**config.mk**
```make
export PLATFORM = asap7
export DESIGN_NAME = move_sequencer
export DESIGN_NICKNAME = d
export VERILOG_FILES = /design/src/rtl/tetris_move_pkg.sv /design/src/rtl/move_target_calc.sv /design/src/rtl/move_sequencer.sv
export SDC_FILE = /design/constraint.sdc
export NUM_CORES = 1
export LEC_CHECK = 0
export BUFFER_PORTS_ARGS = -buffer_cell BUFx2_ASAP7_75t_R
export CORE_ASPECT_RATIO = 0.75
export CORE_UTILIZATION = 47
export CORNER = BC
export DETAILED_ROUTE_END_ITERATION = 16
export PLACE_DENSITY = 0.66
export REMOVE_ABC_BUFFERS = 1
export SLEW_MARGIN = 20
export SYNTH_ARGS = -nofsm -noshare
export SYNTH_HDL_FRONTEND = slang
export SYNTH_SLANG_ARGS = --single-unit
```
**constraint.sdc**
```tcl
# times in ps, capacitances in fF
create_clock -name clk -period 430 [get_ports clk]
set_clock_uncertainty 15 [all_clocks]
set_input_delay 129 -clock clk [delete_from_list [all_inputs] [get_ports clk]]
set_output_delay 129 -clock clk [all_outputs]
set_load 5 [all_outputs]
```
**src/rtl/tetris_move_pkg.sv**
```systemverilog
// Shared types for the move sequencer: move kinds, FSM states and wall-kick order.
package tetris_move_pkg;

    // Move kinds; the numeric value doubles as the bit position in the pending vector
    typedef enum logic [2:0] {
        MV_LEFT  = 3'd0,
        MV_RIGHT = 3'd1,
        MV_ROT   = 3'd2,
        MV_DOWN  = 3'd3,
        MV_GRAV  = 3'd4,
        MV_DROP  = 3'd5
    } move_kind_t;

    typedef enum logic [1:0] {
        ST_IDLE  = 2'd0,
        ST_CHECK = 2'd1,
        ST_KICK  = 2'd2,
        ST_LOCK  = 2'd3
    } seq_state_t;

    // Kick attempts: first try shifting the rotated piece to x+1, then to x-1
    typedef logic [0:0] kick_idx_t;
    localparam kick_idx_t KICK_FIRST = 1'b0;
    localparam kick_idx_t KICK_LAST  = 1'b1;

    function automatic logic kick_moves_plus(input kick_idx_t idx);
        return idx == KICK_FIRST;
    endfunction

endpackage

```
**src/rtl/move_target_calc.sv**
```systemverilog
// Combinational candidate generator: applies one move (or kick attempt) to a base
// position and flags when that move would take the origin outside the legal area.
module move_target_calc
    import tetris_move_pkg::*;
#(
    parameter int X_W   = 4,
    parameter int Y_W   = 4,
    parameter int ROT_W = 2,
    parameter int X_MAX = 6,
    parameter int Y_MAX = 15
) (
    input  logic [X_W-1:0]   base_x,
    input  logic [Y_W-1:0]   base_y,
    input  logic [ROT_W-1:0] base_rot,
    input  move_kind_t       kind,
    input  logic             kick_active,
    input  kick_idx_t        kick_idx,
    output logic [X_W-1:0]   cand_x,
    output logic [Y_W-1:0]   cand_y,
    output logic [ROT_W-1:0] cand_rot,
    output logic             at_bound
);

    localparam logic [X_W-1:0] XMAX = X_W'(X_MAX);
    localparam logic [Y_W-1:0] YMAX = Y_W'(Y_MAX);

    // Build the candidate; at_bound means the move must not be offered to the checker
    always_comb begin
        cand_x   = base_x;
        cand_y   = base_y;
        cand_rot = base_rot;
        at_bound = 1'b0;
        case (kind)
            MV_LEFT: begin
                cand_x   = base_x + X_W'(1);
                at_bound = (base_x >= XMAX);
            end
            MV_RIGHT: begin
                cand_x   = base_x - X_W'(1);
                at_bound = (base_x == '0);
            end
            MV_ROT: begin
                cand_rot = base_rot + ROT_W'(1);
                if (kick_active) begin
                    if (kick_moves_plus(kick_idx)) begin
                        cand_x   = base_x + X_W'(1);
                        at_bound = (base_x >= XMAX);
                    end else begin
                        cand_x   = base_x - X_W'(1);
                        at_bound = (base_x == '0);
                    end
                end
            end
            MV_DOWN, MV_GRAV, MV_DROP: begin
                cand_y   = base_y + Y_W'(1);
                at_bound = (base_y >= YMAX);
            end
            default: begin
                cand_x = base_x;
            end
        endcase
    end

endmodule

```
**src/rtl/move_sequencer.sv**
```systemverilog
// Owns the active piece position/rotation. Button and gravity pulses are latched as
// pending events, dispatched by priority, checked against the board through a
// valid/done handshake, then committed, kicked, discarded or turned into a lock.
module move_sequencer
    import tetris_move_pkg::*;
#(
    parameter int X_W     = 4,
    parameter int Y_W     = 4,
    parameter int ROT_W   = 2,
    parameter int X_MAX   = 6,
    parameter int Y_MAX   = 15,
    parameter bit KICK_EN = 1'b1
) (
    input  logic             clk,
    input  logic             rst_n,
    input  logic             btn_left_en,
    input  logic             btn_right_en,
    input  logic             btn_rotate_en,
    input  logic             btn_down_en,
    input  logic             btn_drop_en,
    input  logic             grav_tick,
    input  logic             spawn,
    input  logic [X_W-1:0]   spawn_x,
    input  logic [Y_W-1:0]   spawn_y,
    input  logic [ROT_W-1:0] spawn_rot,
    output logic [X_W-1:0]   cur_pos_x,
    output logic [Y_W-1:0]   cur_pos_y,
    output logic [ROT_W-1:0] cur_rot,
    output logic [X_W-1:0]   test_pos_x,
    output logic [Y_W-1:0]   test_pos_y,
    output logic [ROT_W-1:0] test_rot,
    output logic             check_valid,
    input  logic             check_done,
    input  logic             check_collide,
    output logic             lock_piece,
    output logic             busy
);

    seq_state_t       state;
    move_kind_t       act_kind;
    logic             kicking;
    kick_idx_t        kick_idx;
    logic             frozen;
    logic [5:0]       pending;

    logic [5:0]       ev_in;
    logic [5:0]       ev_all;
    logic             have_event;
    move_kind_t       win_kind;
    logic [5:0]       win_mask;

    logic [X_W-1:0]   base_x;
    logic [Y_W-1:0]   base_y;
    logic [ROT_W-1:0] base_rot;
    move_kind_t       calc_kind;
    logic [X_W-1:0]   cand_x;
    logic [Y_W-1:0]   cand_y;
    logic [ROT_W-1:0] cand_rot;
    logic             cand_bound;

    assign busy = (state != ST_IDLE);

    // Merge new pulses into the pending set and pick the highest-priority event
    always_comb begin
        ev_in      = frozen ? 6'b0 : {btn_drop_en, grav_tick, btn_down_en,
                                      btn_rotate_en, btn_right_en, btn_left_en};
        ev_all     = pending | ev_in;
        have_event = |ev_all;
        win_kind   = MV_LEFT;
        if (ev_all[MV_DROP])       win_kind = MV_DROP;
        else if (ev_all[MV_LEFT])  win_kind = MV_LEFT;
        else if (ev_all[MV_RIGHT]) win_kind = MV_RIGHT;
        else if (ev_all[MV_ROT])   win_kind = MV_ROT;
        else if (ev_all[MV_DOWN])  win_kind = MV_DOWN;
        else if (ev_all[MV_GRAV])  win_kind = MV_GRAV;
        win_mask = 6'b000001 << win_kind;
    end

    // While checking, the next drop step builds on the candidate about to be committed
    always_comb begin
        if (state == ST_CHECK) begin
            base_x   = test_pos_x;
            base_y   = test_pos_y;
            base_rot = test_rot;
        end else begin
            base_x   = cur_pos_x;
            base_y   = cur_pos_y;
            base_rot = cur_rot;
        end
        calc_kind = (state == ST_IDLE) ? win_kind : act_kind;
    end

    move_target_calc #(
        .X_W   (X_W),
        .Y_W   (Y_W),
        .ROT_W (ROT_W),
        .X_MAX (X_MAX),
        .Y_MAX (Y_MAX)
    ) u_calc (
        .base_x      (base_x),
        .base_y      (base_y),
        .base_rot    (base_rot),
        .kind        (calc_kind),
        .kick_active (state == ST_KICK),
        .kick_idx    (kick_idx),
        .cand_x      (cand_x),
        .cand_y      (cand_y),
        .cand_rot    (cand_rot),
        .at_bound    (cand_bound)
    );

    // Sequencer FSM with registered piece state, handshake and lock outputs
    always_ff @(posedge clk) begin
        if (!rst_n) begin
            state       <= ST_IDLE;
            act_kind    <= MV_LEFT;
            kicking     <= 1'b0;
            kick_idx    <= KICK_FIRST;
            frozen      <= 1'b0;
            pending     <= '0;
            cur_pos_x   <= '0;
            cur_pos_y   <= '0;
            cur_rot     <= '0;
            test_pos_x  <= '0;
            test_pos_y  <= '0;
            test_rot    <= '0;
            check_valid <= 1'b0;
            lock_piece  <= 1'b0;
        end else if (spawn) begin
            state       <= ST_IDLE;
            kicking     <= 1'b0;
            kick_idx    <= KICK_FIRST;
            frozen      <= 1'b0;
            pending     <= '0;
            cur_pos_x   <= spawn_x;
            cur_pos_y   <= spawn_y;
            cur_rot     <= spawn_rot;
            check_valid <= 1'b0;
            lock_piece  <= 1'b0;
        end else begin
            lock_piece <= 1'b0;
            pending    <= ev_all;
            case (state)
                ST_IDLE: begin
                    if (have_event) begin
                        pending  <= ev_all & ~win_mask;
                        act_kind <= win_kind;
                        kicking  <= 1'b0;
                        kick_idx <= KICK_FIRST;
                        if (cand_bound) begin
                            if (win_kind != MV_LEFT && win_kind != MV_RIGHT) begin
                                state      <= ST_LOCK;
                                lock_piece <= 1'b1;
                            end
                        end else begin
                            test_pos_x  <= cand_x;
                            test_pos_y  <= cand_y;
                            test_rot    <= cand_rot;
                            check_valid <= 1'b1;
                            state       <= ST_CHECK;
                        end
                    end
                end
                ST_CHECK: begin
                    if (check_done) begin
                        if (!check_collide) begin
                            cur_pos_x <= test_pos_x;
                            cur_pos_y <= test_pos_y;
                            cur_rot   <= test_rot;
                            if (act_kind == MV_DROP) begin
                                if (cand_bound) begin
                                    check_valid <= 1'b0;
                                    state       <= ST_LOCK;
                                    lock_piece  <= 1'b1;
                                end else begin
                                    test_pos_y <= cand_y;
                                end
                            end else begin
                                check_valid <= 1'b0;
                                kicking     <= 1'b0;
                                state       <= ST_IDLE;
                            end
                        end else begin
                            check_valid <= 1'b0;
                            case (act_kind)
                                MV_DOWN, MV_GRAV, MV_DROP: begin
                                    state      <= ST_LOCK;
                                    lock_piece <= 1'b1;
                                end
                                MV_ROT: begin
                                    if (kicking) begin
                                        if (kick_idx == KICK_FIRST) begin
                                            kick_idx <= KICK_LAST;
                                            state    <= ST_KICK;
                                        end else begin
                                            kicking <= 1'b0;
                                            state   <= ST_IDLE;
                                        end
                                    end else if (KICK_EN) begin
                                        kicking  <= 1'b1;
                                        kick_idx <= KICK_FIRST;
                                        state    <= ST_KICK;
                                    end else begin
                                        state <= ST_IDLE;
                                    end
                                end
                                default: begin
                                    state <= ST_IDLE;
                                end
                            endcase
                        end
                    end
                end
                ST_KICK: begin
                    if (cand_bound) begin
                        if (kick_idx == KICK_FIRST) begin
                            kick_idx <= KICK_LAST;
                        end else begin
                            kicking <= 1'b0;
                            state   <= ST_IDLE;
                        end
                    end else begin
                        test_pos_x  <= cand_x;
                        test_pos_y  <= cand_y;
                        test_rot    <= cand_rot;
                        check_valid <= 1'b1;
                        state       <= ST_CHECK;
                    end
                end
                ST_LOCK: begin
                    pending <= '0;
                    frozen  <= 1'b1;
                    kicking <= 1'b0;
                    state   <= ST_IDLE;
                end
                default: begin
                    state <= ST_IDLE;
                end
            endcase
        end
    end

endmodule

```
==> results of run 1 <==
==> layer usage <==
metal	global-route usage, %	part of all wire (%)	vias up
M2	23.01	43	1824
M7	0	0	-
M4	2.553	11	34
M1	-	-	1340
M6	0	0	0
M3	16.00	43	262
M5	2.008	3.1	0
==> placed cells by master (no fill, tap or decap), types with 2 or more instances in the layout <==
cell type and count:
BUFx2 43, AO21x1 42, INVx1 40, DFFHQNx1 36, NAND2x1 28, OA211x2 26
AND2x2 25, AND3x1 22, OA21x2 21, OR3x1 17, NOR2x1 13, OAI22x1 9
OAI21x1 7, OR2x2 6, OR4x1 6, AOI21x1 6, BUFx4 5, AND4x1 4
OA22x2 3, AO221x1 3, AO32x1 3, XNOR2x2 3, AND2x4 2, NAND2x2 2
OR4x2 2, OA31x2 2, BUFx4f 2
==> critical path, cell delays in order, from the launching register on <==
cell and delay [ps]:
DFFHQNx1 80, INVx1 41, OA21x2 27, OA221x2 28, OR3x1 21, OA21x2 13
OA22x2 34, AO21x2 31, AO221x1 22, OA211x2 25
==> sequential cells by signal, indices dropped and copies added (netlist names), 2 cells and up <==
name / cells
cur_pos_x: 4
cur_pos_y: 4
test_pos_x: 4
state: 2
test_pos_y: 4
cur_rot: 2
test_rot: 2
act_kind: 3
pending: 6
==> power breakdown <==
part           total (mW)  switching, mW  internal, mW
Sequential          0.167         0.0191         0.148
Combinational       0.257          0.137         0.120
Clock              0.0825         0.0434        0.0391
==> logic make-up (layout without fill, tap and decap cells) <==
group                     count (synthesis)  count (layout)  share of synthesized area [%]
AOI/OAI and AO/OA                       127             127                          34.70
xor gates and xnor gates                  4               4                          1.569
buffers and inverters                    57              92                          7.775
DFF                                      36              36                          25.68
and+or+nand+nor                         133             133                          30.28
==> final cells by class <==
type | count | area share [%]
Sequential cell | 36 | 23.23
Inverter | 41 | 4.034
Multi-Input combinational cell | 264 | 60.21
Clock buffer | 7 | 1.646
Tap cell | 58 | 3.743
Timing Repair Buffer | 44 | 7.131
==> metrics by stage <==
| stage | cell area (sq um) | setup WS [ps] | std cells | hold slack [ps] | util, % |
|---|---|---|---|---|---|
| global placement | 44.44 | 43.36 | 443 | 32.35 | 53.08 |
| CTS | 45.18 | 90.44 | 450 | 32.80 | 53.97 |
| global route | 45.18 | 77.38 | 450 | 34.06 | 53.97 |
| detailed placement | 44.44 | 39.03 | 443 | 32.48 | 53.08 |
| floorplan | 39.53 | 64.80 | 341 | 39.09 | - |
| finish | 45.18 | 86.12 | 450 | 33.01 | 53.97 |
==> worst paths after layout <==
kind | from | end | slack, ps | cells after the start
worst max register to register | state[1] | state[1] | 86 | 9
worst min register to register | check_valid | check_valid | 33 | 2
worst max-delay path | state[1] | state[1] | 86 | 9
worst min-delay path | check_valid | check_valid | 33 | 2
==> summary.txt, run 1 <==
Timing
  • Period minus WS final: between 300 and 400 ps
  • Max frequency: between 2000 and 3000 MHz
  • Setup TNS: 0 ps
  • RSZ-0062 raised after global routing: no
  • Least-Margin Pin Slew: around 100 ps
  • Slew Viols, Final: 0
  • Setup Viol. Count Final: 0
  • Period utilisation layout: around 80%
  • Rel. slew slack: approximately two thirds
  • Final hold vios: 0

Clock network
  • Cts repair resizes: 0
  • Worst-Skew Late Latency: 42 ps
  • Root Buffer: BUFx4
  • Post-CTS Hold Fix Bufs: 0
  • CTS tree: done
  • Clk sinks: 36
  • Num CTS Buffers: 5
  • Clock transition at the registers of the reported paths: approximately 17 ps
  • Post-CTS setup buffer count: 0
  • H-tree depth: 2
  • Clock tree buffer depth: 2

Synth
  • Cell variety after synth: 40
  • Most numerous cell in the Yosys netlist: AO21x1
  • Syn_area_per_cell: ~0.11 sq um
  • Top cell type's share of synthesized area: between 20% and 30%
  • Syn. warnings: 1
  • Seq/Total Area, Yosys: about a quarter
  • Leading area contributor after synthesis: DFFHQNx1
  • Top post-synthesis cells by area: DFFHQNx1, AO21x1, OA211x2
  • Main synth FF type: DFFHQNx1
  • Most instantiated cells after synthesis: AO21x1, INVx1, DFFHQNx1
  • Ys async rst share: 0%
  • Synth Cell Area: slightly above 40 sq um
  • Seq cells post-synth: 36
  • Post-synthesis instance total: 357

Job
  • Maxcap violations: 0

Drt
  • Via count: around 3,500
  • DR iter-0 viols: ~120
  • WL M3: 403 microns
  • DRT Pass-1 Iters: 4
  • M4 Routed Length: 107 microns
  • Remaining antenna violation count after routing: 0
  • DRC Markers: 0
  • Routed WL per cell: between 2 and 2.5 microns
  • Wire length on M2: ~400 microns
  • Via density: approximately 7.7
  • Final WL: around 940 microns

Cells and area
  • P&R area growth vs syn: 10.52%
  • Multi-input logic area: approximately 27 sq um
  • # fillers: 477
  • Layout cell share with drive strength beyond 1: about two fifths
  • Nets: about 410
  • Storage element area: ~10 sq um
  • Inserted Diodes: 0

Worst setup path
  • CP Max Fanout: 16
  • Worst Path Arrival: around 370 ps
  • Crit Path Category: reg2reg
  • CP Launch Type: register
  • Worst setup EP type: register
  • Worst EP required: roughly 460 ps

Die
  • I/O pin total: 44
  • Die ar.: approximately 130 sq um
  • Cell Rows: 29
  • Initial Util: 48.83%
  • Die X: ~13 microns
  • Core Footprint: roughly 84 sq um
  • Die Y-Extent: 10.08 microns

Power and ir drop
  • PnR Total Power: just over 0.5 mW
  • Leak: between 20 and 30 nW
  • Peak VDD IR: around 3400 uV
  • Pwr Density: approximately 11,000 nW/um^2

Global routing
  • Largest net degree at the start of global routing: 30
  • GRT Total Usage: between 8 and 9%
  • Vias in the first global route: between 3,000 and 4,000
  • First-pass GRT wire length: between 1 and 1.5 mm
  • Overflow after GRT: 0

Placement
  • Dpl hpwl: ~700 microns
  • Buffers added on ports: 43
  • Gpl congestion: around 0.54

Hold path
  • Worst min path class: reg2reg

Run status
  • Run status: completed
No activity file was read; power rests on OpenSTA's default activity.
==> run 2, diff against run 1 <==
PLACE_DENSITY = 0.68   (was 0.66)
clock period = 310 ps   (was 430 ps; I/O delays follow)
==> run 2 against run 1 <==
Net effect: utilization increased by 4.8 points; worst setup slack got worse by 78 ps; highest routed layer unchanged; power increased by 48%.
==> summary.txt, run 2 (synthesis gave the netlist of run 1 again) <==
Worst setup path
  • WP depth: 9
  • CP max-delay cell: DFFHQNx1
  • R2R Path End: state[1]
  • Worst setup endpoint: state[1]
  • RR Startpoint: state[1]
  • Cell family with most CP delay: compound AO/OA/AOI/OAI gates
  • Reg2reg setup slack: between 8 and 9 ps
  • CP Launch Type: register
  • WP buf/inv: 1
  • CP cell instances: BUFx3 -> NAND2x2 -> AOI21x1 -> OR5x1 -> AO21x1 -> OA22x2 -> AO21x2 -> AO221x1 -> OA211x2
  • Worst Path Arrival: about 330 ps
  • CP Max Fanout: 11
  • Worst setup EP type: register
  • Worst setup startpoint: state[1]
  • Crit-path max cell delay: 55 ps
  • Worst EP required: 337 ps
  • Crit Path Category: reg2reg
  • Worst Reg-to-Reg Cells: 9

Cells and area
  • Most frequent cells in the layout: BUFx2, AO21x1, INVx1
  • Nets: 455
  • Inserted Diodes: 0
  • Largest register FFs: 6
  • P&R area growth vs syn: 20.33%
  • Most common cell after layout, fill and taps aside: BUFx2
  • Biggest register: pending
  • Layout cell share with drive strength beyond 1: roughly 45%

Clock network
  • Clock transition at the registers of the reported paths: ~17 ps
  • H-tree depth: 2
  • Clock tree buffer depth: 2
  • Clk sinks: 36
  • CTS tree: done
  • Post-CTS setup buffer count: 0
  • Num CTS Buffers: 5
  • Root Buffer: BUFx4
  • Worst-Skew Late Latency: roughly 42 ps

Placement
  • Gpl congestion: ~0.56
  • Buffers added on ports: 43
  • Post-Place Setup Slack: -33.70 ps
  • Dpl hpwl: ~770 microns

Die
  • Core Footprint: approximately 84 sq um
  • Die ar.: roughly 130 sq um
  • I/O pin total: 44
  • Die X: ~13 microns
  • Cell Rows: 29
  • Initial Util: roughly 50%
  • Die Y-Extent: 10.08 microns

Global routing
  • Largest net degree at the start of global routing: 21
  • Vias in the first global route: 3,300
  • GRT Total Usage: 9.245%
  • First-pass GRT wire length: 1.539 mm
  • Overflow after GRT: 0

Drt
  • Final WL: 961 microns
  • Via density: between 7 and 8
  • Via count: between 3,000 and 4,000
  • Remaining antenna violation count after routing: 0
  • DR iter-0 viols: approximately 100
  • Routed WL per cell: just under 2 microns
  • DRC Markers: 0
  • DRT Pass-1 Iters: 3

Power and ir drop
  • Pwr Density: roughly 15,000 nW/um^2
  • Peak VDD IR: roughly 7400 uV
  • PnR Total Power: between 0.7 and 0.8 mW
  • Leak: between 30 and 40 nW

Timing
  • Final WS setup: approximately 8 ps
  • Slew Viols, Final: 0
  • Period utilisation layout: a little over nine tenths
  • RSZ-0062 raised after global routing: no
  • Max frequency: between 3000 and 4000 MHz
  • Hold WS: about 32 ps
  • Final hold vios: 0
  • Period minus WS final: roughly 300 ps
  • Least-Margin Pin Slew: 69.97 ps
  • Rel. slew slack: between 70% and 80%
  • Setup Viol. Count Final: 0

Hold path
  • Worst min path class: reg2reg

Run status
  • Run status: completed

Job
  • Maxcap violations: 0
[run 2: area by class of cell]
class                      instances  area [sq um]
clock buffer                       8        0.7727
fill                             490         34.53
inverter                          41         1.823
multi-input combinational        264         27.21
sequential                        36         10.51
tap                               58         1.691
timing repair buffer              86         7.188
[run 2: worst min path at each step]
| stage | start | end | cells past startpoint |
|---|---|---|---|
| CTS | check_valid | check_valid | 2 |
| global placement | check_valid | check_valid | 2 |
| detailed placement | check_valid | check_valid | 2 |
| floorplan | kicking | kicking | 3 |
| global route | check_valid | check_valid | 2 |
| finish | check_valid | check_valid | 2 |
[run 2: power breakdown]
part	switching [mW]	internal [mW]	total, mW
Clock	0.0614	0.0547	0.116
Sequential	0.0236	0.205	0.229
Combinational	0.203	0.203	0.406
[run 2: worst min-delay path: stages (launching register included)]
cell and delay, ps:
DFFHQNx1 36, INVx1 8, AO32x1 16
[run 2: per-layer routing]
metal	GRT usage [%]	share of wire [%]	routed length (microns)
M3	16.34	44	419
M7	0	0	0
M2	24.35	42	403
M4	2.092	11	106
M5	2.205	3.3	32
M6	0	0	0
[run 2: per-stage QoR]
| step | TNS, ps | util (%) | area [sq um] | std cells |
|---|---|---|---|---|
| floorplan | -231.8 | - | 39.53 | 341 |
| global placement | -332.3 | 57.82 | 48.41 | 485 |
| detailed placement | -364.5 | 57.82 | 48.41 | 485 |
| CTS | 0 | 58.74 | 49.18 | 493 |
| global route | 0 | 58.76 | 49.19 | 493 |
| finish | 0 | 58.76 | 49.19 | 493 |
[run 2: what timing repair did]
item | 4_1_cts | 5_1_grt
gates resized for setup | 0 | 1
hold buffers | 0 | 0
endpoints found under the setup margin | 0 | 2
==> run 3, diff against run 2 <==
SYNTH_HIERARCHICAL = 1   (was not set)
SYNTH_MINIMUM_KEEP_SIZE = 0   (was not set)
==> run 3 against run 2 <==
Net effect: the flow now finishes with violations (negative setup slack); utilization up 3.3 points; power rose by 2.5%; synthesized cell count decreased by 1.7%; cell area increased by 7.3%; die area rose by 1.9%; clock power increased by 37%; sequential power decreased by 7%; maximum frequency fell by 16%; critical path type unchanged; largest power group unchanged.
==> summary.txt, run 3 <==
Placement
  • Gpl congestion: 0.5674
  • Buffers added on ports: 43
  • Dpl hpwl: roughly 730 microns
  • Post-DP Area: approximately 51 sq um

Die
  • Die ar.: 131.2 sq um
  • I/O pin total: 44
  • Die X: 12.90 microns
  • Die Y-Extent: around 10 microns
  • Initial Util: 49.24%
  • Cell Rows: 29
  • Core Footprint: 84.99 sq um

Drt
  • Wire length on M2: 411 microns
  • M4 Routed Length: about 100 microns
  • Remaining antenna violation count after routing: 0
  • DR iter-0 viols: 81
  • WL M3: ~430 microns
  • Routed WL per cell: around 1.9 microns
  • Final WL: ~970 microns
  • Via count: around 3,700
  • Via density: 7.197
  • DRC Markers: 0
  • DRT Pass-1 Iters: 3

Timing
  • RSZ-0062 raised after global routing: yes
  • Hold WS: roughly 24 ps
  • Rel. slew slack: 83.69%
  • Max frequency: between 2000 and 3000 MHz
  • Least-Margin Pin Slew: 52.20 ps
  • Final WS setup: -50.08 ps
  • Final hold vios: 0
  • Setup Viol. Count Final: 16
  • Slew Viols, Final: 0
  • Period utilisation layout: 116.2%
  • Period minus WS final: between 300 and 400 ps

Clock network
  • Post-CTS Hold Fix Bufs: 0
  • H-tree depth: 2
  • Root Buffer: BUFx4
  • Clock tree buffer depth: 2
  • Clock transition at the registers of the reported paths: ~21 ps
  • Worst-Skew Late Latency: 44 ps
  • Clk sinks: 36
  • Num CTS Buffers: 5
  • CTS tree: done

Power and ir drop
  • Leak: ~38 nW
  • Peak VDD IR: 6283 uV
  • Pwr Density: 14,590 nW/um^2

Synth
  • Post-synthesis instance total: 351
  • Most numerous cell in the Yosys netlist: INVx1
  • Syn_area_per_cell: ~0.12 sq um
  • Top post-synthesis cells by area: DFFHQNx1, OA211x2, OA21x2
  • Syn. warnings: 33
  • Seq/Total Area, Yosys: 25.09%
  • Most instantiated cells after synthesis: INVx1, OA211x2, OA21x2
  • Ys async rst share: 0%
  • Cell variety after synth: 40
  • Main synth FF type: DFFHQNx1
  • Synth Cell Area: approximately 42 sq um
  • Leading area contributor after synthesis: DFFHQNx1
  • Top cell type's share of synthesized area: between 20% and 30%
  • Seq cells post-synth: 36

Global routing
  • Overflow after GRT: 0
  • First-pass GRT wire length: 1.535 mm
  • GRT Total Usage: 9.086%
  • Vias in the first global route: about 3,400
  • Largest net degree at the start of global routing: 26

Worst setup path
  • Worst setup EP type: register
  • Worst EP required: about 330 ps
  • CP Max Fanout: 7
  • CP Launch Type: register
  • Crit Path Category: reg2reg
  • Worst Reg-to-Reg Cells: 14
  • Worst Path Arrival: ~380 ps

Hold path
  • Worst min path class: reg2reg
  • Hold Crit Depth: 1

Cells and area
  • P&R area growth vs syn: 26.10%
  • Design area: 52.77 sq um
  • Largest register FFs: 6
  • Biggest register: pending
  • Most common cell after layout, fill and taps aside: BUFx3
  • Most frequent cells in the layout: BUFx3, BUFx2, INVx1, OA211x2, OA21x2
  • Nets: 479
  • Inserted Diodes: 0
  • Layout cell share with drive strength beyond 1: around 57%

Job
  • Maxcap violations: 0

Run status
  • Run status: complete, but fails checks
  • Violated checks: negative setup slack
run 3: worst paths after layout:
kind | end | slack [ps] | start
worst max register to register | test_pos_x[0] | -50 | frozen
worst min-delay path | check_valid | 24 | check_valid
worst max-delay path | test_pos_x[0] | -50 | frozen
worst min register to register | check_valid | 24 | check_valid
run 3: report_power, final:
group | internal (mW) | switching [mW]
Combinational | 0.206 | 0.191
Sequential | 0.203 | 0.0114
Clock | 0.0863 | 0.0727
Total | 0.495 | 0.275
run 3: per-layer routing:
| metal | share of wire (%) | global-route usage, % |
|---|---|---|
| M7 | 0 | 0 |
| M6 | 0 | 0 |
| M5 | 3.1 | 2.508 |
| M4 | 10 | 1.803 |
| M3 | 44 | 16.38 |
| M2 | 42 | 23.52 |
run 3: repair_timing:
| item | CTS | global route |
|---|---|---|
| resized for setup | 5 | 0 |
| cloned | 1 | 0 |
| setup buffers | 9 | 1 |
| setup endpoints to repair | 16 | 16 |
| pin swaps | 24 | 3 |
run 3: kinds of logic (layout without fill, tap and decap cells):
family          after synthesis  in the layout  synth area share [%]
flops                        36             36                 25.09
xor+xnor                     10             10                 3.833
buf+inv                      63            170                 9.512
compound gates              121            122                 33.73
simple gates                121            121                 27.84
run 3: area by class of cell:
class,instances,area [sq um]
Sequential cell,36,10.51
Clock inverter,2,0.1895
Tap cell,58,1.691
Clock buffer,6,0.9477
Fill cell,491,32.22
Multi-Input combinational cell,253,27.53
Inverter,42,1.881
Timing Repair Buffer,120,10.02
run 3: metrics by stage:
stage	setup TNS, ps	cells	power, mW	setup slack [ps]	util, %
after detailed placement	-1464	498	0.6012	-99.17	59.46
final	-671.1	517	0.7697	-50.08	62.09
after global placement	-1413	498	0.5991	-95.33	59.46
after CTS	-592.5	516	0.7684	-45.92	61.98
after global routing	-761.1	517	0.7903	-55.12	62.09
after floorplan	-1639	330	0.4911	-136.8	-
run 3: critical path: stages (launching register included):
cell      delay, ps
DFFHQNx2         53
BUFx6f           20
OA21x2           17
OA21x2           19
AND2x2           14
AO21x1           19
BUFx3            17
AND3x1           15
OA211x2          24
AO222x2          34
BUFx6f           16
OR3x1            22
AO21x2           29
NAND2x1          12
OA211x2          20
